### src/rtl/axi4_addr_chan_arb_mux_if.sv
`default_nettype none
// ============================================================================
// Module   : axi4_addr_chan_arb_mux_if
// Brief    : Bundle of master address channels, arbiter handshake, slave-side
//            address slice and open-transaction status for one slave port.
// Revision : 1.0  initial release
// ============================================================================
interface axi4_addr_chan_arb_mux_if #(
    parameter int NUM_MASTERS    = 4,
    parameter int MASTER_WIDTH   = 2,
    parameter int ADDR_WIDTH     = 32,
    parameter int ID_WIDTH       = 4,
    parameter int LEN_WIDTH      = 8,
    parameter int OPEN_CNT_WIDTH = 4
);
    logic [NUM_MASTERS-1:0]             mst_valid;
    logic [NUM_MASTERS*ADDR_WIDTH-1:0]  mst_addr;
    logic [NUM_MASTERS*ID_WIDTH-1:0]    mst_id;
    logic [NUM_MASTERS*LEN_WIDTH-1:0]   mst_len;
    logic [NUM_MASTERS-1:0]             mst_ready;

    logic [NUM_MASTERS-1:0]             requestor;
    logic                               arbEnable;
    logic [NUM_MASTERS-1:0]             grant;
    logic [MASTER_WIDTH-1:0]            grantEnc;
    logic                               grantValid;

    logic                               slv_valid;
    logic [ADDR_WIDTH-1:0]              slv_addr;
    logic [ID_WIDTH+MASTER_WIDTH-1:0]   slv_id;
    logic [LEN_WIDTH-1:0]               slv_len;
    logic                               slv_ready;

    logic                               trans_done;
    logic [OPEN_CNT_WIDTH-1:0]          open_cnt;
    logic                               limit_hit;

    // The mux block itself
    modport slave (
        input  mst_valid, mst_addr, mst_id, mst_len,
        input  grant, grantEnc, grantValid,
        input  slv_ready, trans_done,
        output mst_ready, requestor, arbEnable,
        output slv_valid, slv_addr, slv_id, slv_len,
        output open_cnt, limit_hit
    );

    // Masters, arbiter and downstream slave seen as one environment
    modport master (
        output mst_valid, mst_addr, mst_id, mst_len,
        output grant, grantEnc, grantValid,
        output slv_ready, trans_done,
        input  mst_ready, requestor, arbEnable,
        input  slv_valid, slv_addr, slv_id, slv_len,
        input  open_cnt, limit_hit
    );
endinterface
`default_nettype wire

### src/rtl/axi4_addr_chan_arb_mux.sv
`default_nettype none
// ============================================================================
// Module   : axi4_addr_chan_arb_mux
// Brief    : Address-channel front end of a crossbar slave port: arbiter
//            request/grant glue, granted-beat mux, one-entry output slice and
//            open-transaction limiter.
// Revision : 1.0  initial release
// ============================================================================
module axi4_addr_chan_arb_mux #(
    parameter int NUM_MASTERS    = 4,
    parameter int MASTER_WIDTH   = 2,
    parameter int ADDR_WIDTH     = 32,
    parameter int ID_WIDTH       = 4,
    parameter int LEN_WIDTH      = 8,
    parameter int OPEN_TRANS_MAX = 8,
    parameter int OPEN_CNT_WIDTH = 4
) (
    input  wire                       sysClk,
    input  wire                       sysReset,
    axi4_addr_chan_arb_mux_if.slave   bus
);
    localparam int SUM_W = OPEN_CNT_WIDTH + 1;
    localparam logic [SUM_W-1:0] c_open_max = SUM_W'(OPEN_TRANS_MAX);

    logic                              r_run;
    logic                              r_slv_valid;
    logic [ADDR_WIDTH-1:0]             r_slv_addr;
    logic [ID_WIDTH+MASTER_WIDTH-1:0]  r_slv_id;
    logic [LEN_WIDTH-1:0]              r_slv_len;
    logic [OPEN_CNT_WIDTH-1:0]         r_open_cnt;

    logic                              w_slice_free;
    logic [SUM_W-1:0]                  w_pending;
    logic                              w_limit_hit;
    logic                              w_granted_live;
    logic                              w_capture;
    logic                              w_slv_hs;
    logic [ADDR_WIDTH-1:0]             w_sel_addr;
    logic [ID_WIDTH-1:0]               w_sel_id;
    logic [LEN_WIDTH-1:0]              w_sel_len;
    logic [OPEN_CNT_WIDTH-1:0]         w_open_cnt_nxt;

    assign w_slice_free   = ~r_slv_valid | bus.slv_ready;
    // A beat parked in the slice already holds a slot against the limit
    assign w_pending      = {1'b0, r_open_cnt} + SUM_W'(r_slv_valid);
    assign w_limit_hit    = (w_pending >= c_open_max);
    assign w_granted_live = |(bus.grant & bus.mst_valid);
    assign w_slv_hs       = r_slv_valid & bus.slv_ready;

    // r_run keeps the first cycle after reset release free of handshakes
    assign w_capture = r_run & bus.grantValid & w_slice_free & ~w_limit_hit
                     & w_granted_live;

    assign bus.mst_ready = w_capture ? bus.grant : '0;
    assign bus.arbEnable = w_capture;
    assign bus.requestor = bus.mst_valid & {NUM_MASTERS{~w_limit_hit}};
    assign bus.limit_hit = w_limit_hit;
    assign bus.slv_valid = r_slv_valid;
    assign bus.slv_addr  = r_slv_addr;
    assign bus.slv_id    = r_slv_id;
    assign bus.slv_len   = r_slv_len;
    assign bus.open_cnt  = r_open_cnt;

    always_comb begin
        w_sel_addr = '0;
        w_sel_id   = '0;
        w_sel_len  = '0;
        for (int m = 0; m < NUM_MASTERS; m++) begin
            if (bus.grantEnc == MASTER_WIDTH'(m)) begin
                w_sel_addr = bus.mst_addr[m*ADDR_WIDTH +: ADDR_WIDTH];
                w_sel_id   = bus.mst_id[m*ID_WIDTH +: ID_WIDTH];
                w_sel_len  = bus.mst_len[m*LEN_WIDTH +: LEN_WIDTH];
            end
        end
    end

    always_comb begin
        w_open_cnt_nxt = r_open_cnt;
        if (w_slv_hs && !bus.trans_done) begin
            w_open_cnt_nxt = r_open_cnt + OPEN_CNT_WIDTH'(1);
        end else if (!w_slv_hs && bus.trans_done && (r_open_cnt != '0)) begin
            w_open_cnt_nxt = r_open_cnt - OPEN_CNT_WIDTH'(1);
        end
    end

    always_ff @(posedge sysClk or posedge sysReset) begin
        if (sysReset) begin
            r_run <= 1'b0;
        end else begin
            r_run <= 1'b1;
        end
    end

    always_ff @(posedge sysClk or posedge sysReset) begin
        if (sysReset) begin
            r_slv_valid <= 1'b0;
            r_slv_addr  <= '0;
            r_slv_id    <= '0;
            r_slv_len   <= '0;
        end else if (w_capture) begin
            r_slv_valid <= 1'b1;
            r_slv_addr  <= w_sel_addr;
            r_slv_id    <= {bus.grantEnc, w_sel_id};
            r_slv_len   <= w_sel_len;
        end else if (w_slv_hs) begin
            r_slv_valid <= 1'b0;
        end
    end

    always_ff @(posedge sysClk or posedge sysReset) begin
        if (sysReset) begin
            r_open_cnt <= '0;
        end else begin
            r_open_cnt <= w_open_cnt_nxt;
        end
    end
endmodule
`default_nettype wire

### src/flat_wrapper.sv
// flat-port wrapper written by rule: the top's interface ports become plain ports
module axi4_addr_chan_arb_mux_flat 
#(
    parameter int NUM_MASTERS    = 4,
    parameter int MASTER_WIDTH   = 2,
    parameter int ADDR_WIDTH     = 32,
    parameter int ID_WIDTH       = 4,
    parameter int LEN_WIDTH      = 8,
    parameter int OPEN_TRANS_MAX = 8,
    parameter int OPEN_CNT_WIDTH = 4
)
  (sysClk, sysReset, bus_mst_valid, bus_mst_addr, bus_mst_id, bus_mst_len, bus_grant, bus_grantEnc, bus_grantValid, bus_slv_ready, bus_trans_done, bus_mst_ready, bus_requestor, bus_arbEnable, bus_slv_valid, bus_slv_addr, bus_slv_id, bus_slv_len, bus_open_cnt, bus_limit_hit);
  axi4_addr_chan_arb_mux_if #(.NUM_MASTERS(NUM_MASTERS), .MASTER_WIDTH(MASTER_WIDTH), .ADDR_WIDTH(ADDR_WIDTH), .ID_WIDTH(ID_WIDTH), .LEN_WIDTH(LEN_WIDTH), .OPEN_CNT_WIDTH(OPEN_CNT_WIDTH)) bus_i ();
  input  wire sysClk;
  input  wire sysReset;
  input wire logic [$bits(bus_i.mst_valid)-1:0] bus_mst_valid;
  input wire logic [$bits(bus_i.mst_addr)-1:0] bus_mst_addr;
  input wire logic [$bits(bus_i.mst_id)-1:0] bus_mst_id;
  input wire logic [$bits(bus_i.mst_len)-1:0] bus_mst_len;
  input wire logic [$bits(bus_i.grant)-1:0] bus_grant;
  input wire logic [$bits(bus_i.grantEnc)-1:0] bus_grantEnc;
  input wire logic [$bits(bus_i.grantValid)-1:0] bus_grantValid;
  input wire logic [$bits(bus_i.slv_ready)-1:0] bus_slv_ready;
  input wire logic [$bits(bus_i.trans_done)-1:0] bus_trans_done;
  output wire logic [$bits(bus_i.mst_ready)-1:0] bus_mst_ready;
  output wire logic [$bits(bus_i.requestor)-1:0] bus_requestor;
  output wire logic [$bits(bus_i.arbEnable)-1:0] bus_arbEnable;
  output wire logic [$bits(bus_i.slv_valid)-1:0] bus_slv_valid;
  output wire logic [$bits(bus_i.slv_addr)-1:0] bus_slv_addr;
  output wire logic [$bits(bus_i.slv_id)-1:0] bus_slv_id;
  output wire logic [$bits(bus_i.slv_len)-1:0] bus_slv_len;
  output wire logic [$bits(bus_i.open_cnt)-1:0] bus_open_cnt;
  output wire logic [$bits(bus_i.limit_hit)-1:0] bus_limit_hit;
  assign bus_i.mst_valid = bus_mst_valid;
  assign bus_i.mst_addr = bus_mst_addr;
  assign bus_i.mst_id = bus_mst_id;
  assign bus_i.mst_len = bus_mst_len;
  assign bus_i.grant = bus_grant;
  assign bus_i.grantEnc = bus_grantEnc;
  assign bus_i.grantValid = bus_grantValid;
  assign bus_i.slv_ready = bus_slv_ready;
  assign bus_i.trans_done = bus_trans_done;
  assign bus_mst_ready = bus_i.mst_ready;
  assign bus_requestor = bus_i.requestor;
  assign bus_arbEnable = bus_i.arbEnable;
  assign bus_slv_valid = bus_i.slv_valid;
  assign bus_slv_addr = bus_i.slv_addr;
  assign bus_slv_id = bus_i.slv_id;
  assign bus_slv_len = bus_i.slv_len;
  assign bus_open_cnt = bus_i.open_cnt;
  assign bus_limit_hit = bus_i.limit_hit;
  axi4_addr_chan_arb_mux #(.NUM_MASTERS(NUM_MASTERS), .MASTER_WIDTH(MASTER_WIDTH), .ADDR_WIDTH(ADDR_WIDTH), .ID_WIDTH(ID_WIDTH), .LEN_WIDTH(LEN_WIDTH), .OPEN_TRANS_MAX(OPEN_TRANS_MAX), .OPEN_CNT_WIDTH(OPEN_CNT_WIDTH)) u_core (.sysClk(sysClk), .sysReset(sysReset), .bus(bus_i));
endmodule
### config.mk
export PLATFORM = ihp-sg13g2
export DESIGN_NAME = axi4_addr_chan_arb_mux_flat
export DESIGN_NICKNAME = d
export VERILOG_FILES = /design/src/rtl/axi4_addr_chan_arb_mux_if.sv /design/src/rtl/axi4_addr_chan_arb_mux.sv /design/src/flat_wrapper.sv
export SDC_FILE = /design/constraint.sdc
export NUM_CORES = 1
export LEC_CHECK = 0
export BUFFER_PORTS_ARGS = -buffer_cell sg13g2_buf_4
export CAP_MARGIN = 20
export CELL_PAD_IN_SITES_DETAIL_PLACEMENT = 1
export CELL_PAD_IN_SITES_GLOBAL_PLACEMENT = 2
export CORE_ASPECT_RATIO = 1.2
export CORE_MARGIN = 30
export CORE_UTILIZATION = 25
export DETAILED_ROUTE_END_ITERATION = 10
export PLACE_DENSITY_LB_ADDON = 0.2
export SYNTH_ARGS = -nofsm -noshare
export SYNTH_HDL_FRONTEND = slang
export SYNTH_SLANG_ARGS = --single-unit
export TNS_END_PERCENT = 20
### constraint.sdc
create_clock -name sysClk -period 1.15 [get_ports sysClk]
set_clock_uncertainty 0.05 [all_clocks]
set_input_delay 0.0575 -clock sysClk [delete_from_list [all_inputs] [get_ports sysClk]]
set_output_delay 0.0575 -clock sysClk [all_outputs]
set_load 0.05 [all_outputs]
### ihp-sg13g2_excerpts/config.mk
# From ihp-sg13g2/config.mk (excerpt)
# A value set with ?= is a default, which the design's own settings replace.
export DONT_USE_CELLS += \
sg13g2_lgcp_1 \
sg13g2_sighold \
sg13g2_slgcp_1 \
sg13g2_dfrbp_2
export CORE_MARGIN ?= 17.5
export PLACE_DENSITY ?= 0.65
export MIN_ROUTING_LAYER    ?= Metal2
export MAX_ROUTING_LAYER    ?= Metal5
### ihp-sg13g2_excerpts/tech.lef
# From ihp-sg13g2/lef/sg13g2_tech.lef (excerpt)
LAYER Metal2
  TYPE ROUTING ;
  DIRECTION VERTICAL ;
  PITCH 0.48 ;
  WIDTH 0.20 ;
END Metal2
LAYER Metal3
  TYPE ROUTING ;
  DIRECTION HORIZONTAL ;
  PITCH 0.42 ;
  WIDTH 0.20 ;
END Metal3
LAYER Metal4
  TYPE ROUTING ;
  DIRECTION VERTICAL ;
  PITCH 0.48 ;
  WIDTH 0.20 ;
END Metal4
LAYER Metal5
  TYPE ROUTING ;
  DIRECTION HORIZONTAL ;
  PITCH 0.42 ;
  WIDTH 0.20 ;
END Metal5
# From ihp-sg13g2/lef/sg13g2_stdcell.lef (excerpt)
SITE CoreSite
  CLASS CORE ;
  SIZE 0.48 BY 3.78 ;
END CoreSite
### ihp-sg13g2_excerpts/setRC.tcl
# From ihp-sg13g2/setRC.tcl (excerpt)
# kohm/um and pF/um, for estimates until the routed wires are extracted.
set_layer_rc -layer Metal2 -resistance 2.53519E-03 -capacitance 1.69121E-04
set_layer_rc -layer Metal3 -resistance 1.54329E-03 -capacitance 1.82832E-04
set_layer_rc -layer Metal4 -resistance 6.31424E-04 -capacitance 1.66454E-04
set_layer_rc -layer Metal5 -resistance 6.84051E-04 -capacitance 8.57431E-05
set_wire_rc -signal -resistance 2.07259E-03 -capacitance 1.73072E-04
set_wire_rc -clock -resistance 2.48603E-03 -capacitance 1.44812E-04
### ihp-sg13g2_excerpts/cells.lib
/* Parts of the Liberty data used for synthesis and timing (excerpt, values as in the source).
   Cells: for some kinds of gate, the type with the most total area after synthesis of the first
   run. It also covers part of the worst setup path after synthesis of the first run. Delay tables
   are given for some arcs of that path, cut to the rows and columns near its slews and loads. Other
   cells, attributes and tables are omitted. */
/* ihp-sg13g2/lib/sg13g2_stdcell_typ_1p20V_25C.lib */
library (sg13g2_stdcell_typ_1p20V_25C) {
  delay_model : table_lookup;
  capacitive_load_unit (1,pf);
  leakage_power_unit : "1pW";
  time_unit : "1ns";
  voltage_unit : "1V";
  nom_temperature : 25;
  nom_voltage : 1.2;
  operating_conditions (sg13g2_stdcell_typ_1p20V_25C) {
    process : 1;
    temperature : 25;
    voltage : 1.2;
  }
  lu_table_template (TIMING_DELAY_7x7ds1) {
    variable_1 : input_net_transition;
    variable_2 : total_output_net_capacitance;
  }
  cell (sg13g2_buf_4) {
    area : 14.5152;
    pin (X) {
      direction : "output";
      function : "A";
      max_capacitance : 1.2;
      timing () {
        related_pin : "A";
        timing_sense : positive_unate;
        timing_type : combinational;
        cell_fall (TIMING_DELAY_7x7ds1) {
          index_1 ("0.0186, 0.0966, 0.174");
          index_2 ("0.001, 0.0936");
          values ( \
            "0.0624446, 0.126646", \
            "0.0998451, 0.165055", \
            "0.124525, 0.191821" \
          );
        }
      }
    }
    pin (A) {
      direction : "input";
      capacitance : 0.00370215;
    }
  }
  cell (sg13g2_buf_8) {
    area : 23.5872;
    cell_leakage_power : 692.69;
    pin (X) {
      direction : "output";
      function : "A";
      max_capacitance : 2.4;
    }
    pin (A) {
      direction : "input";
      capacitance : 0.00856578;
    }
  }
  cell (sg13g2_dfrbpq_1) {
    area : 48.9888;
    cell_leakage_power : 510.516;
    pin (Q) {
      direction : "output";
      function : "IQ";
      max_capacitance : 0.3;
      timing () {
        related_pin : "CLK";
        timing_sense : non_unate;
        timing_type : rising_edge;
        cell_fall (TIMING_DELAY_7x7ds1) {
          index_1 ("0.0186, 0.0966");
          index_2 ("0.0648, 0.108, 0.18");
          values ( \
            "0.300859, 0.396453, 0.555453", \
            "0.338701, 0.434144, 0.593605" \
          );
        }
      }
    }
    pin (CLK) {
      direction : "input";
      capacitance : 0.00276968;
    }
    pin (D) {
      direction : "input";
      capacitance : 0.00141962;
    }
    pin (RESET_B) {
      direction : "input";
      capacitance : 0.00508666;
    }
    ff (IQ,IQN) {
      clear : "RESET_B'";
      clocked_on : "CLK";
      next_state : "D";
    }
  }
  cell (sg13g2_mux4_1) {
    area : 38.1024;
    cell_leakage_power : 464.975;
    pin (X) {
      direction : "output";
      function : "(A0*(!S0*!S1))+(A1*(S0*!S1))+(A2*(!S0*S1))+(A3*(S0*S1))";
      max_capacitance : 0.3;
    }
    pin (A0) {
      direction : "input";
      capacitance : 0.0027824;
    }
    pin (A1) {
      direction : "input";
      capacitance : 0.00275974;
    }
    pin (A2) {
      direction : "input";
      capacitance : 0.00278105;
    }
    pin (A3) {
      direction : "input";
      capacitance : 0.00284281;
    }
    pin (S0) {
      direction : "input";
      capacitance : 0.00824878;
    }
    pin (S1) {
      direction : "input";
      capacitance : 0.00501805;
    }
  }
  cell (sg13g2_nand4_1) {
    area : 10.8864;
    pin (Y) {
      direction : "output";
      function : "!(A*B*C*D)";
      max_capacitance : 0.3;
      timing () {
        related_pin : "B";
        timing_sense : negative_unate;
        timing_type : combinational;
        cell_rise (TIMING_DELAY_7x7ds1) {
          index_1 ("0.174, 0.3294");
          index_2 ("0.001, 0.0234, 0.039");
          values ( \
            "0.0758231, 0.173476, 0.222421", \
            "0.0962333, 0.228698, 0.289446" \
          );
        }
      }
      timing () {
        related_pin : "D";
        timing_sense : negative_unate;
        timing_type : combinational;
        cell_fall (TIMING_DELAY_7x7ds1) {
          index_1 ("0.0966, 0.174, 0.3294");
          index_2 ("0.001, 0.0234");
          values ( \
            "0.108794, 0.289985", \
            "0.1265, 0.313436", \
            "0.15249, 0.354015" \
          );
        }
      }
    }
    pin (A) {
      direction : "input";
      capacitance : 0.00287103;
    }
    pin (B) {
      direction : "input";
      capacitance : 0.00301034;
    }
    pin (C) {
      direction : "input";
      capacitance : 0.00302907;
    }
    pin (D) {
      direction : "input";
      capacitance : 0.00299934;
    }
  }
  cell (sg13g2_nor2_1) {
    area : 7.2576;
    cell_leakage_power : 82.9235;
    pin (Y) {
      direction : "output";
      function : "!(A+B)";
      max_capacitance : 0.3;
      timing () {
        related_pin : "B";
        timing_sense : negative_unate;
        timing_type : combinational;
        cell_rise (TIMING_DELAY_7x7ds1) {
          index_1 ("0.0186, 0.0966");
          index_2 ("0.039, 0.0648");
          values ( \
            "0.257977, 0.406183", \
            "0.293381, 0.442158" \
          );
        }
      }
    }
    pin (A) {
      direction : "input";
      capacitance : 0.00304068;
    }
    pin (B) {
      direction : "input";
      capacitance : 0.00291906;
    }
  }
  cell (sg13g2_nor2b_2) {
    area : 12.7008;
    pin (Y) {
      direction : "output";
      function : "!(A+!B_N)";
      max_capacitance : 0.6;
      timing () {
        related_pin : "B_N";
        timing_sense : positive_unate;
        timing_type : combinational;
        cell_rise (TIMING_DELAY_7x7ds1) {
          index_1 ("0.0186, 0.0966");
          index_2 ("0.001, 0.0468");
          values ( \
            "0.0785573, 0.213982", \
            "0.116584, 0.252127" \
          );
        }
      }
    }
    pin (A) {
      direction : "input";
      capacitance : 0.00567165;
    }
    pin (B_N) {
      direction : "input";
      capacitance : 0.00268047;
    }
  }
}
Word-level counts from Yosys, hierarchy flattened
Index checks and enable logic that the tools add are counted.
{ "classes": {"n_mux": 17, "reduce_logical": 10, "magnitude_cmp": 1, "eq_ne": 3, "add_sub_neg": 3, "bitwise_logic": 10} }
{ "op_table": {"columns": ["cell", "n"], "rows": [
  ["two-way mux 32 bit", 4],
  ["two-way mux 8 bit", 4],
  ["two-way mux 4 bit", 7],
  ["bitwise AND 4 bit", 2],
  ["adder 4 x 1 -> 5 bit", 1],
  ["bitwise AND 1 bit", 5],
  ["greater-or-equal comparator 5 x 4 -> 1 bit (second input constant)", 1],
  ["adder 4 x 1 -> 4 bit (second input constant)", 1],
  ["equality test 2 bit (second input constant)", 2],
  ["nonzero test 2 bit", 2],
  ["nonzero test 4 bit", 1],
  ["OR reduction 4 bit", 1],
  ["subtractor 4 x 1 -> 4 bit (second input constant)", 1],
  ["logical AND 1 bit", 3],
  ["equality test 2 x 1 -> 1 bit (second input constant)", 1],
  ["logical NOT 1 bit", 2],
  ["logical NOT 2 bit", 1],
  ["two-way mux 1 bit", 2],
  ["NOT 1 bit", 2],
  ["OR 1 bit", 1]
]} }
{ "totals": {"ff_bits": 52, "output_inout_bits": 61, "word_cells": 50} }

Longest topological paths before layout
Gate-level depths: netlist of the first run.
{ "depth": {"word_depth": 6, "mapped_depth": 6, "depth_no_buf": 4} }

Worst setup path before layout of the first run
Ideal clock, no wire load.
{ "synth_path": {"path_type": "register to output", "startpoint": "reg u_core.r_open_cnt[0], in the netlist u_core.bus.open_cnt[0]", "endpoint": "out bus_mst_ready[0]", "stages_incl_launch_ff": 7, "arrival_time_ps": 1247, "t_required_ps": 1043, "setup_slack_ps": -204, "path_buffers": 2, "cell_sequence": "dfrbpq_1 > nand4_1 > nor2b_2 > nand4_1 > buf_4 > buf_4 > nor2_1"} }
{ "synth_between": {"elab_chain_len": 6} }
{ "synth_lines": {"columns": ["element", "line", "text"], "rows": [
  ["start: declaration", "axi4_addr_chan_arb_mux.sv:30", "logic [OPEN_CNT_WIDTH-1:0] r_open_cnt;"],
  ["start signal: assignment", "axi4_addr_chan_arb_mux.sv:114", "r_open_cnt <= w_open_cnt_nxt;"],
  ["adder 4 x 1 -> 5 bit", "axi4_addr_chan_arb_mux.sv:45", "assign w_pending = {1'b0, r_open_cnt} + SUM_W'(r_slv_valid);"],
  ["greater-or-equal comparator 5 x 4 -> 1 bit", "axi4_addr_chan_arb_mux.sv:46", "assign w_limit_hit = (w_pending >= c_open_max);"],
  ["NOT 1 bit", "axi4_addr_chan_arb_mux.sv:51", "assign w_capture = r_run & bus.grantValid & w_slice_free & ~w_limit_hit"],
  ["bitwise AND 1 bit", "axi4_addr_chan_arb_mux.sv:51", null],
  ["bitwise AND 1 bit", "axi4_addr_chan_arb_mux.sv:52", "& w_granted_live;"],
  ["two-way mux 4 bit", "axi4_addr_chan_arb_mux.sv:54", "assign bus.mst_ready = w_capture ? bus.grant : '0;"],
  ["end: declaration", "flat_wrapper.sv:25", "output wire logic [$bits(bus_i.mst_ready)-1:0] bus_mst_ready;"]
]} }
No other way between the ends.

Worst setup path in the final report of the first run
{ "layout_path": {"startpoint": "reg u_core.r_open_cnt[1], in the netlist u_core.bus.open_cnt[1]", "endpoint": "out bus_mst_ready[1]"} }
The elaborated chain is that of the path after synthesis.

Cells and area after synthesis of the first run, for the excerpt's cell types
{ "synth_cells_by_type": {"columns": ["lib_cell", "n", "total_area_um2"], "rows": [
  ["dfrbpq_1", 52, 2547.4],
  ["mux4_1", 44, 1676.5],
  ["buf_8", 4, 94.3],
  ["buf_4", 4, 58.1],
  ["nor2_1", 8, 58.1],
  ["nand4_1", 4, 43.5],
  ["nor2b_2", 1, 12.7],
  ["other types (18)", 98, 1280.9],
  ["total", 215, 5771.5]
]} }

Cell delays on the worst setup path before layout of the first run
Ideal clock, no wire load.
{ "synth_launch": {"path_type": "register to output", "launch_clk_at_ns": 0.0000} }
{ "synth_arcs": {"columns": ["lib_cell", "arc", "edges", "in_slew_ns", "fanout", "output_load_pF", "cell_delay_ns", "t_out_ns"], "rows": [
  ["dfrbpq_1", "CLK->Q", "rise->fall", 0.0000, 9, 0.0728, 0.3096, 0.3096],
  ["nand4_1", "B->Y", "fall->rise", 0.2260, 1, 0.0027, 0.0911, 0.4006],
  ["nor2b_2", "B_N->Y", "rise->rise", 0.0716, 6, 0.0164, 0.1500, 0.5506],
  ["nand4_1", "D->Y", "rise->fall", 0.1151, 1, 0.0036, 0.1338, 0.6844],
  ["buf_4", "A->X", "fall->fall", 0.0843, 7, 0.0472, 0.1264, 0.8108],
  ["buf_4", "A->X", "fall->fall", 0.0515, 10, 0.0371, 0.1034, 0.9142],
  ["nor2_1", "B->Y", "fall->rise", 0.0435, 1, 0.0500, 0.3325, 1.2467]
]} }
{ "synth_path_end": {"arrival_time_ns": 1.2467, "t_required_ns": 1.0425, "setup_slack_ns": -0.2042} }

==> results of run 1 <==
## logic make-up after synthesis
| family | after synthesis | synth area share [%] |
|---|---|---|
| AOI/OAI and AO/OA | 10 | 1.79 |
| buffers and inverters | 26 | 4.72 |
| DFF | 52 | 44.1 |
| muxes | 90 | 43.5 |
| other | 1 | 0.126 |
| and+or+nand+nor | 36 | 5.72 |
## worst min-delay path: stages
cell,delay [ns]
buf_4,0.07
nand2b_1,0.08
nand2_1,0.04
## state kept, by name, summed over array words and instances (netlist names)
register	count
u_core.bus.open_cnt	4
u_core.bus.slv_addr	32
u_core.bus.slv_id	6
u_core.bus.slv_len	8
u_core.bus.slv_valid	1
u_core.r_run	1
## layer usage
layer   up-vias  global-route usage, %  share of wire, %
Metal4        0                      0             0.031
Metal5        -                      0                 0
Metal2     1190                   15.5                53
Metal3        8                   11.3                47
Metal1     1524                      -                 -
## synth_stat cells (all sizes together)
cell type	instances	area [µm²]
a21o	1	12.7
a21oi	3	27.2
a221oi	1	14.5
a22oi	2	21.7
and2	6	54.4
and3	1	12.7
buf	16	218
dfrbpq	52	2550
inv	10	54.4
mux2	46	835
mux4	44	1680
nand2	6	43.5
nand2b	2	18.1
nand3	1	9.07
nand3b	2	25.4
nand4	4	43.5
nor2	8	58.1
nor2b	1	12.7
nor3	3	27.2
o21ai	3	27.2
or3	2	25.4
tiehi	1	7.26
## metrics by stage
stage                     instances  area (µm²)  total power [µW]  hold slack [ns]
after global placement          493        9610              5720            0.248
after CTS                       513        9950              6840           0.0543
after floorplan                 215        5800              4540            0.142
after detailed placement        493        9610              5740            0.245
after global routing            513       10000              7020           0.0645
final                           513       10000              6750           0.0684
## area by class of cell
type,count,area [µm²]
Fill cell,1464,12500
Timing Repair Buffer,298,4170
Multi-Input combinational cell,136,2960
Sequential cell,52,2550
Clock buffer,12,234
Inverter,10,56.2
Clock inverter,4,21.8
Tie cell,1,7.26
## how the worst max path moves through the flow
stage | startpoint | endpoint | slack, ns
2_1_floorplan | u_core.bus.open_cnt[1] | u_core.bus.slv_addr[10] | 0.01
3_3_place_gp | u_core.bus.open_cnt[1] | u_core.bus.slv_addr[0] | 0.03
3_5_place_dp | u_core.bus.slv_valid | u_core.bus.slv_addr[0] | -0.004
4_1_cts | u_core.bus.open_cnt[1] | bus_mst_ready[1] | -0.008
5_1_grt | u_core.bus.slv_valid | bus_mst_ready[0] | -0.09
6_report | u_core.bus.open_cnt[1] | bus_mst_ready[1] | 0.02
## timing repair
| item | CTS | global route |
|---|---|---|
| setup buffers | 4 | 0 |
| hold buffers | 0 | 0 |
| pin swaps | 2 | 1 |
| resized for setup | 7 | 10 |
| hold endpoints to repair | 0 | 0 |
| setup endpoints to repair | 16 | 46 |
## report_power, final
part / internal (µW) / switching [µW] / total, µW
registers: 3030 / 166 / 3200
logic: 1220 / 1280 / 2500
clock network: 616 / 434 / 1050
==> summary.md, run 1 <==
| Metric | Value |
|---|---|
| CTS Buf Count | `9` |
| Routability cong. | `0.611` |
| Largest net degree at the start of global routing | `9` |
| Maximum clock rate | `886 MHz` |
| Critical Path Max Stage Delay | `about 0.18 ns` |
| CTS tree | `built` |
| First-pass GRT wire length | `30,800 µm` |
| Normalized max-slew margin | `roughly nine tenths` |
| Max Cap Violations | `0` |
| Worst Setup End Kind | `primary output` |
| Clk pin slew, worst setup/hold paths | `0.03 ns` |
| Area grow syn2layout | `73.3%` |
| Most frequent cells in the layout | `253 x buf_4, 48 x dfrbpq_1, 46 x mux2_1, 44 x mux4_1, 26 x buf_1` |
| Crit path depth | `7` |
| Metal2 wire length | `11,700 µm` |
| Critical Path Fanout Max | `5` |
| Crit path time final | `1.13 ns` |
| Synthesis Warnings | `1` |
| Final #Nets | `699` |
| Diode count | `0` |
| Crit path buffers/inverters | `3` |
| Seq/Total Area, Yosys | `44.1%` |
| Worst path cell trace | `nand4_1 -> nor2b_2 -> nand4_1 -> buf_2 -> buf_4 -> nor2_2 -> buf_8` |
| Core Util, Final | `44.5%` |
| Max-fanout violation count | `0` |
| Starting DRT DRC Count | `slightly above 80` |
| Synthesized area per cell | `26.8 µm²` |
| DP HPWL | `20,200 µm` |
| Final worst path period share | `98.2%` |
| Final ANT Viol Nets | `0` |
| Reg-to-reg setup timing slack | `0.03 ns` |
| Setup Viol. Count Final | `0` |
| Starting Density | `25.7%` |
| Post-synthesis cell type count | `25` |
| WL Metal4 | `7 µm` |
| Setup CP Type | `reg -> out` |
| Row cnt | `43` |
| Reg-to-reg endpoint | `u_core.bus.slv_addr[5]` |
| Metal3 Wirelength | `10,500 µm` |
| Crit path max-delay family | `simple AND/OR/NAND/NOR gates` |
| Hold Path End | `u_core.bus.slv_valid` |
| Pwr Density | `approximately 670 nW/µm²` |
| Residual DRC | `0` |
| Reg2Reg Launch Point | `u_core.bus.open_cnt[1]` |
| RSZ-0062 raised after global routing | `true` |
| Placeable Area | `approximately 22,000 µm²` |
| Post-synthesis cell area | `5770 µm²` |
| Reg2reg path depth | `7` |
| H-Tree Depth | `3` |
| Slew Limit Fails | `0` |
| Worst hold path depth | `3` |
| Die Height | `around 230 µm` |
| Vias per std cell | `5.31` |
| Static Leak | `0.836 µW` |
| Pre-CTS setup slack | `-0.00398 ns` |
| Die area | `~45,000 µm²` |
| Final wirelength | `22,300 µm` |
| Hold Crit Start | `bus_slv_ready` |
| GR Overflow Total | `0` |
| Tap Cells | `0` |
| Outcome | `complete, no violations` |
| Fin worst setup slack | `approximately 0.021 ns` |
| Synth Instances | `215` |
| CP max stage cell | `dfrbpq_2` |
| Ports | `252` |
| Commonest non-fill, non-tap cell in the layout | `buf_4` |
| Gr usage total | `6.59%` |
| Total number of vias | `approximately 2,700` |
| WL/cell | `about 43 µm` |
| Worst-Margin Slew | `0.235 ns` |
| Antenna violations before repair | `0` |
| Final hold viol count | `0` |
| Total Neg Setup Slack | `0 ns` |
| Clk buf depth | `2` |
| Req. time, crit path | `1.04 ns` |
| Clock sink count | `52` |
| Flops & latches, synth | `52` |
| Vias in the first global route | `3,414` |
| Hold Crit Class | `in -> reg` |
| Data arrival, critical path | `about 1 ns` |
| Die W | `199 µm` |
| Root buffer cell | `buf_8` |
| Buffers on Ports | `251` |
| Worst vdd ir | `5880 µV` |
| Share of layout cells above drive strength 1 | `57.3%` |
| Syn_nets | `406` |
| CP Launch Type | `flop` |
| Clock Latency Late Sink | `0.17 ns` |
| Most used cell along the critical path | `nand4_1` |
| Pre-Repair DR Iteration Count | `4` |
Note: power is estimated with default switching activity, not from simulation.
==> inputs of run 2 (changes only) <==
--- a/config.mk
+++ b/config.mk
@@ -14,6 +14,7 @@
 export CORE_UTILIZATION = 25
 export DETAILED_ROUTE_END_ITERATION = 10
 export PLACE_DENSITY_LB_ADDON = 0.2
+export REMOVE_ABC_BUFFERS = 1
 export SYNTH_ARGS = -nofsm -noshare
 export SYNTH_HDL_FRONTEND = slang
 export SYNTH_SLANG_ARGS = --single-unit
==> run 2 against run 1 <==
- register-to-register slack improved by 0.02 ns
- clock power about the same
- core utilization about the same
- sequential share of layout area decreased by 0.082 points
- via count increased by 1.6%
- flip-flop and latch count unchanged
- worst hold slack improved by 0.0030 ns
- clock-buffer cell count decreased by 3
- final cell count decreased by 1.4%
- setup slack got worse by 0.00065 ns
- largest power group unchanged
==> summary.md, run 2 (synthesized netlist as in run 1, its figures left out) <==
| Metric | Value |
|---|---|
| Worst-Margin Slew | `0.242 ns (+0.00735 ns)` |
| DP HPWL | `20,800 µm (+3.3%)` |
| Outcome | `complete, no violations` |
| Buffers on Ports | `251 (unchanged)` |
| Routability cong. | `0.626 (+2.5%)` |
| Antenna violations before repair | `0 (unchanged)` |
| Slew Limit Fails | `0 (unchanged)` |
| Setup CP Type | `reg -> out` |
| Residual DRC | `0 (unchanged)` |
| Vias in the first global route | `3,313 (-3.0%)` |
| Placed Cells | `490 (-0.61%)` |
| Root buffer cell | `buf_8` |
| Commonest non-fill, non-tap cell in the layout | `buf_4` |
| Vias per std cell | `5.47 (+3.0%)` |
| Req. time, crit path | `1.04 ns (about the same)` |
| Row cnt | `43 (unchanged)` |
| Worst vdd ir | `4550 µV (-23%)` |
| CP Launch Type | `flop` |
| Final Instance Count excl. Fillers | `506 (-1.4%)` |
| H-Tree Depth | `3 (unchanged)` |
| GR Overflow Total | `0 (unchanged)` |
| CTS tree | `built` |
| Normalized max-slew margin | `90.3% (-0.29 points)` |
| Critical Path Fanout Max | `8 (+3)` |
| Max FFs per register | `32 (unchanged)` |
| Largest net degree at the start of global routing | `9 (unchanged)` |
| Tap Cells | `0 (unchanged)` |
| CTS Buf Count | `9 (unchanged)` |
| Pre-Repair DR Iteration Count | `4 (unchanged)` |
| Final hold viol count | `0 (unchanged)` |
| Data arrival, critical path | `1.02 ns (about the same)` |
| Diode count | `0 (unchanged)` |
| Pwr Total | `6750 µW (about the same)` |
| Setup Viol. Count Final | `0 (unchanged)` |
| Reg2Reg Launch Point | `u_core.bus.open_cnt[2]` |
| Reg-to-reg setup timing slack | `0.05 ns (+0.02 ns)` |
| Hold Buf Count CTS | `0 (unchanged)` |
| Starting Density | `25.7% (unchanged)` |
| Final wirelength | `23,300 µm (+4.6%)` |
| Hold Crit Class | `in -> reg` |
| Maximum clock rate | `885 MHz (about the same)` |
| Die area | `45,000 µm² (unchanged)` |
| Clock sink count | `52 (unchanged)` |
| Hold Path End | `u_core.bus.slv_valid` |
| Die Height | `226 µm (unchanged)` |
| Most frequent cells in the layout | `250 x buf_4, 52 x dfrbpq_1, 46 x mux2_1, 44 x mux4_1, 23 x buf_8` |
| RSZ-0062 raised after global routing | `true` |
| Reg-to-reg endpoint | `u_core.bus.slv_addr[17]` |
| Static Leak | `0.843 µW (+0.76%)` |
| First-pass GRT wire length | `31,500 µm (+2.2%)` |
| Max Cap Violations | `0 (unchanged)` |
| Clk pin slew, worst setup/hold paths | `0.03 ns (about the same)` |
| Core Util, Final | `44.5% (about the same)` |
| Total number of vias | `2,766 (+1.6%)` |
| Final worst path period share | `98.3% (about the same)` |
| Filler cells | `1,444 (-1.4%)` |
| Placeable Area | `22,500 µm² (unchanged)` |
| Area grow syn2layout | `73.4% (about the same)` |
| Starting DRT DRC Count | `102 (+26%)` |
| Crit path time final | `1.13 ns (+0.000650 ns)` |
| Hold Crit Start | `bus_slv_ready` |
| WL/cell | `46.0 µm (+6.0%)` |
| Pwr Density | `674 nW/µm² (about the same)` |
| Clock Latency Late Sink | `0.18 ns (about the same)` |
| Share of layout cells above drive strength 1 | `57.9% (+0.60 points)` |
| Reg2reg path depth | `7 (unchanged)` |
| Final ANT Viol Nets | `0 (unchanged)` |
| Clk buf depth | `2 (unchanged)` |
| Final #Nets | `695 (-0.57%)` |
| Worst Setup End Kind | `primary output` |
| Worst hold path depth | `3 (unchanged)` |
| Gr usage total | `6.83% (+0.24 points)` |
| Die W | `199 µm (unchanged)` |
| Max-fanout violation count | `0 (unchanged)` |
| Ports | `252 (unchanged)` |
## run 2: changes by cell type in the layout (fill, tap and decap cells not counted), sizes merged
cell  previous run  this run
buf            310       303
## run 2: per-stage QoR
step | setup WS (ns) | hold WS (ns) | area [µm²] | setup TNS, ns
2_1_floorplan | -2.58 | 0.139 | 5550 | -112.21
3_3_place_gp | 0.0492 | 0.237 | 9610 | 0
3_5_place_dp | 0.0106 | 0.245 | 9620 | 0
4_1_cts | -0.0185 | 0.0536 | 9980 | -0.0967
5_1_grt | -0.0831 | 0.0911 | 10000 | -0.915
6_report | 0.0201 | 0.0714 | 10000 | 0
## run 2: what timing repair did
| item | in CTS | in global routing |
|---|---|---|
| resized for setup | 19 | 4 |
| pin swaps | 1 | 0 |
| setup endpoints to repair | 5 | 35 |
| setup buffers | 3 | 0 |
## run 2: power by group
part	internal [µW]	switching, µW	total (µW)
combinational	1230	1290	2520
sequential	3030	174	3200
clock	586	444	1030
total	4840	1910	6750
## run 2: layout make-up
| cell class | count | area, µm² | share of cell area [%] |
|---|---|---|---|
| Timing Repair Buffer | 294 | 4200 | 42.0 |
| Multi-Input combinational cell | 136 | 2960 | 29.6 |
| Tie cell | 1 | 7.26 | 0.0725 |
| Sequential cell | 52 | 2550 | 25.5 |
| Clock buffer | 9 | 212 | 2.12 |
| Clock inverter | 4 | 21.8 | 0.218 |
| Inverter | 10 | 54.4 | 0.544 |
## run 2: worst max-delay path by stage
stage                                start                 endpoint  slack (ns)  depth (start not counted)
floorplan           u_core.bus.open_cnt[0]         bus_mst_ready[0]       -2.58                          4
global placement    u_core.bus.open_cnt[1]  u_core.bus.slv_addr[22]        0.05                          6
detailed placement  u_core.bus.open_cnt[2]  u_core.bus.slv_addr[22]        0.01                          6
CTS                 u_core.bus.open_cnt[2]            bus_arbEnable       -0.02                          7
global route          u_core.bus.slv_valid            bus_arbEnable       -0.08                          7
finish                u_core.bus.slv_valid            bus_arbEnable        0.02                          7
## run 2: critical path: stages, from the launching register on
cell and delay (ns):
dfrbpq_1 0.17, buf_2 0.09, nand2b_1 0.06, nand4_1 0.15, buf_4 0.13, buf_4 0.11
inv_1 0.06, buf_8 0.09
## run 2: per-layer routing
metal / global-route usage (%) / vias to the layer above / routed length (µm)
Metal5: 0 / - / 0
Metal3: 11.7 / 12 / 11100
Metal2: 16.1 / 1246 / 12100
Metal4: 0 / 0 / 128
Metal1: - / 1508 / -
==> inputs of run 3 (changes only) <==
--- a/config.mk
+++ b/config.mk
@@ -5,13 +5,14 @@
 export SDC_FILE = /design/constraint.sdc
 export NUM_CORES = 1
 export LEC_CHECK = 0
+export ABC_AREA = 1
 export BUFFER_PORTS_ARGS = -buffer_cell sg13g2_buf_4
 export CAP_MARGIN = 20
 export CELL_PAD_IN_SITES_DETAIL_PLACEMENT = 1
 export CELL_PAD_IN_SITES_GLOBAL_PLACEMENT = 2
 export CORE_ASPECT_RATIO = 1.2
 export CORE_MARGIN = 30
-export CORE_UTILIZATION = 25
+export CORE_UTILIZATION = 23
 export DETAILED_ROUTE_END_ITERATION = 10
 export PLACE_DENSITY_LB_ADDON = 0.2
 export REMOVE_ABC_BUFFERS = 1
==> run 3 against run 2 <==
- the run now ends with negative setup slack unresolved
- sequential power increased by 23%
- clock-buffer cell count unchanged
- synthesized cell count increased by 99%
- global-route usage increased by 0.38 points
- die area increased by 14%
==> summary.md, run 3 <==
| Metric | Value |
|---|---|
| Final Instance Count excl. Fillers | `753 (+49%)` |
| Crit path time final | `1.22 ns (+0.0928 ns)` |
| Die area | `51,100 µm² (+14%)` |
| Synth Instances | `427 (+99%)` |
| Worst-Margin Slew | `0.258 ns (+0.0162 ns)` |
| Final instance area | `11,000 µm² (+10%)` |
| Buffers on Ports | `251 (unchanged)` |
| Root buffer cell | `buf_8` |
| RSZ-0062 raised after global routing | `true` |
| CTS tree | `built` |
| Highest Signal Layer | `Metal5` |
| Max-fanout violation count | `0 (unchanged)` |
| Tap Cells | `0 (unchanged)` |
| Synthesis Warnings | `1 (unchanged)` |
| WL/cell | `37.2 µm (-19%)` |
| Synthesized area per cell | `14.8 µm² (-45%)` |
| WL Metal4 | `613 µm (+380%)` |
| Critical Path Fanout Max | `4 (-4)` |
| Pwr Density | `889 nW/µm² (+32%)` |
| Worst vdd ir | `16,800 µV (+270%)` |
| Critical Path Max Stage Delay | `0.20 ns (+0.03 ns)` |
| Crit path max-delay family | `simple AND/OR/NAND/NOR gates` |
| Routability cong. | `0.588 (-6.2%)` |
| DP HPWL | `24,800 µm (+19%)` |
| GR Overflow Total | `0 (unchanged)` |
| Final ANT Viol Nets | `0 (unchanged)` |
| Slew Limit Fails | `0 (unchanged)` |
| Metal3 Wirelength | `11,500 µm (+4.3%)` |
| Flops & latches, synth | `52 (unchanged)` |
| Normalized max-slew margin | `89.7% (-0.65 points)` |
| Area grow syn2layout | `74.2%` |
| Setup CP Type | `reg -> out` |
| Clock Latency Late Sink | `0.18 ns (about the same)` |
| Residual DRC | `0 (unchanged)` |
| Most common cell in the netlist | `a22oi_1` |
| Req. time, crit path | `1.04 ns (about the same)` |
| Most used cell along the critical path | `buf_8` |
| CP Launch Type | `flop` |
| Vias per std cell | `5.52 (+0.92%)` |
| CTS Buf Count | `9 (unchanged)` |
| Post-synth top area share | `40.2% (-3.9 points)` |
| Data arrival, critical path | `1.12 ns (+0.10 ns)` |
| Clk buf depth | `2 (unchanged)` |
| Maximum clock rate | `818 MHz (-7.6%)` |
| Die Height | `242 µm (+6.8%)` |
| Fin worst setup slack | `-0.0727 ns (-0.0928 ns)` |
| Ports | `252 (unchanged)` |
| Post-synthesis cell area | `6340 µm² (+9.8%)` |
| First-pass GRT wire length | `39,200 µm (+25%)` |
| Area post-placement | `10,400 µm² (+8.2%)` |
| Hold Crit Class | `in -> reg` |
| Worst Setup End Kind | `primary output` |
| Seq/Total Area, Yosys | `40.2% (-3.9 points)` |
| Placeable Area | `27,400 µm² (+22%)` |
| Crit path buffers/inverters | `3 (-2)` |
| Final wirelength | `28,000 µm (+20%)` |
| Post-synth top flop | `dfrbpq_1` |
| Post-synthesis cell type count | `21 (-16%)` |
| Clk pin slew, worst setup/hold paths | `0.03 ns (about the same)` |
| Max Cap Violations | `0 (unchanged)` |
| Pre-Repair DR Iteration Count | `4 (unchanged)` |
| Post-synth top area cell | `dfrbpq_1` |
| Setup Viol. Count Final | `34 (+34)` |
| Gr usage total | `7.22% (+0.38 points)` |
| Metal2 wire length | `15,900 µm (+31%)` |
| Diode count | `0 (unchanged)` |
| Total number of vias | `4,154 (+50%)` |
| Commonest non-fill, non-tap cell in the layout | `buf_4` |
| H-Tree Depth | `3 (unchanged)` |
| Top cells by area, synth | `dfrbpq_1 40%, a22oi_1 15%, nand2_2 15%` |
| Vias in the first global route | `4,567 (+38%)` |
| Final worst path period share | `106% (+8.1 points)` |
| Filler cells | `1,998 (+38%)` |
| Largest net degree at the start of global routing | `9 (unchanged)` |
| Row cnt | `48 (+12%)` |
| Total Neg Setup Slack | `-0.943 ns (-0.943 ns)` |
| Outcome | `finished with violations` |
| Failing checks | `negative setup slack` |
| Starting DRT DRC Count | `166 (+63%)` |
| Share of layout cells above drive strength 1 | `55.5% (-2.4 points)` |
| Starting Density | `23.1% (-2.6 points)` |
| Placed Cells | `718 (+47%)` |
| Final #Nets | `942 (+36%)` |
| FF/Latch Area | `2550 µm² (+0.14%)` |
| Static Leak | `1.06 µW (+26%)` |
| Die W | `212 µm (+6.4%)` |
| Multi-input logic area | `3160 µm² (+6.7%)` |
| Worst path cell trace | `nand2b_1 -> nand3_1 -> nor2_2 -> nand2_2 -> buf_8 -> buf_16 -> nor2b_2 -> buf_8` |
| Max FFs per register | `32 (unchanged)` |
| Final hold viol count | `0 (unchanged)` |
| CP max stage cell | `dfrbpq_2` |
| Post-synth top cells | `88 x a22oi_1, 85 x nand2_2, 61 x nand2_1` |
| Antenna violations before repair | `0 (unchanged)` |
| Most frequent cells in the layout | `253 x buf_4, 88 x a22oi_1, 85 x nand2_2, 61 x nand2_1, 50 x dfrbpq_1` |
| Hold Buf Count CTS | `0 (unchanged)` |
| Clock sink count | `52 (unchanged)` |
-- run 3: changes by cell type after synthesis, sizes merged, moves of 4 or more --
cell / before / now
inv: 10 / 15
nand3: 1 / 49
nor2b: 1 / 10
o21ai: 3 / 7
nand4: 4 / 0
buf: 16 / 35
mux2: 46 / 0
mux4: 44 / 0
and2: 6 / 1
nor2: 8 / 12
nand2: 6 / 146
a22oi: 2 / 88
-- run 3: path summary, 6_finish.rpt --
kind / start / end / slack, ns / depth (start not counted)
setup / recovery: u_core.bus.slv_valid / bus_mst_ready[2] / -0.07 / 8
hold / removal: bus_grantEnc[1] / u_core.bus.slv_id[5] / 0.03 / 3
setup reg to reg: u_core.bus.slv_valid / u_core.bus.slv_addr[31] / -0.06 / 9
hold reg to reg: u_core.bus.slv_len[5] / u_core.bus.slv_len[5] / 0.24 / 2
max in group asynchronous: sysReset / u_core.bus.slv_addr[31] / 0.54 / 3
min in group asynchronous: sysReset / u_core.bus.slv_id[5] / 0.19 / 2
-- run 3: stage by stage --
stage               util, %  power [µW]  hold slack (ns)  setup WS, ns
global route           40.2       10300           0.0131        -0.160
detailed placement     37.9        8700            0.213      -0.00613
global placement       37.9        8610            0.204        0.0477
floorplan                 -        6370            0.122         -2.06
CTS                    39.7        9860           0.0106       -0.0172
finish                 40.2        9810           0.0254       -0.0727
-- run 3: worst register-to-register path: cells and delay by family (launching register included) --
family / cells / stage delay [ns]
simple gates: 5 / 0.47
buf+inv: 4 / 0.36
flops: 1 / 0.20
-- run 3: cells by family (layout without fill, tap and decap cells) --
kind of cell,count (synthesis),in the layout,synth area share [%]
buffers and inverters,50,376,10.3
DFF,52,52,40.2
and+or+nand+nor,222,222,32.1
other,1,1,0.115
AOI/OAI and AO/OA,101,101,17.0
xor gates and xnor gates,1,1,0.229
-- run 3: report_power, final --
group	internal, µW	switching [µW]	total (µW)
clock	587	459	1050
combinational	1990	2830	4820
sequential	3570	370	3940
-- run 3: routing by layer --
layer | vias up | track usage (%)
Metal1 | 2190 | -
Metal4 | 2 | 0
Metal2 | 1912 | 19.3
Metal3 | 50 | 10.5
Metal5 | - | 0
-- run 3: what timing repair did --
item                                    CTS  global route
setup buffers                            20             3
endpoints found under the setup margin   27            61
pin swaps                                 5             8
gates resized for setup                  19            18
-- run 3: layout make-up --
class	instances	share of cell area, %
clock buffers	9	1.92
clock inverters	4	0.197
inverters	15	0.773
multi-input cells	324	28.6
flip-flops and latches	52	23.1
tie cells	1	0.0658
repair buffers	348	45.3
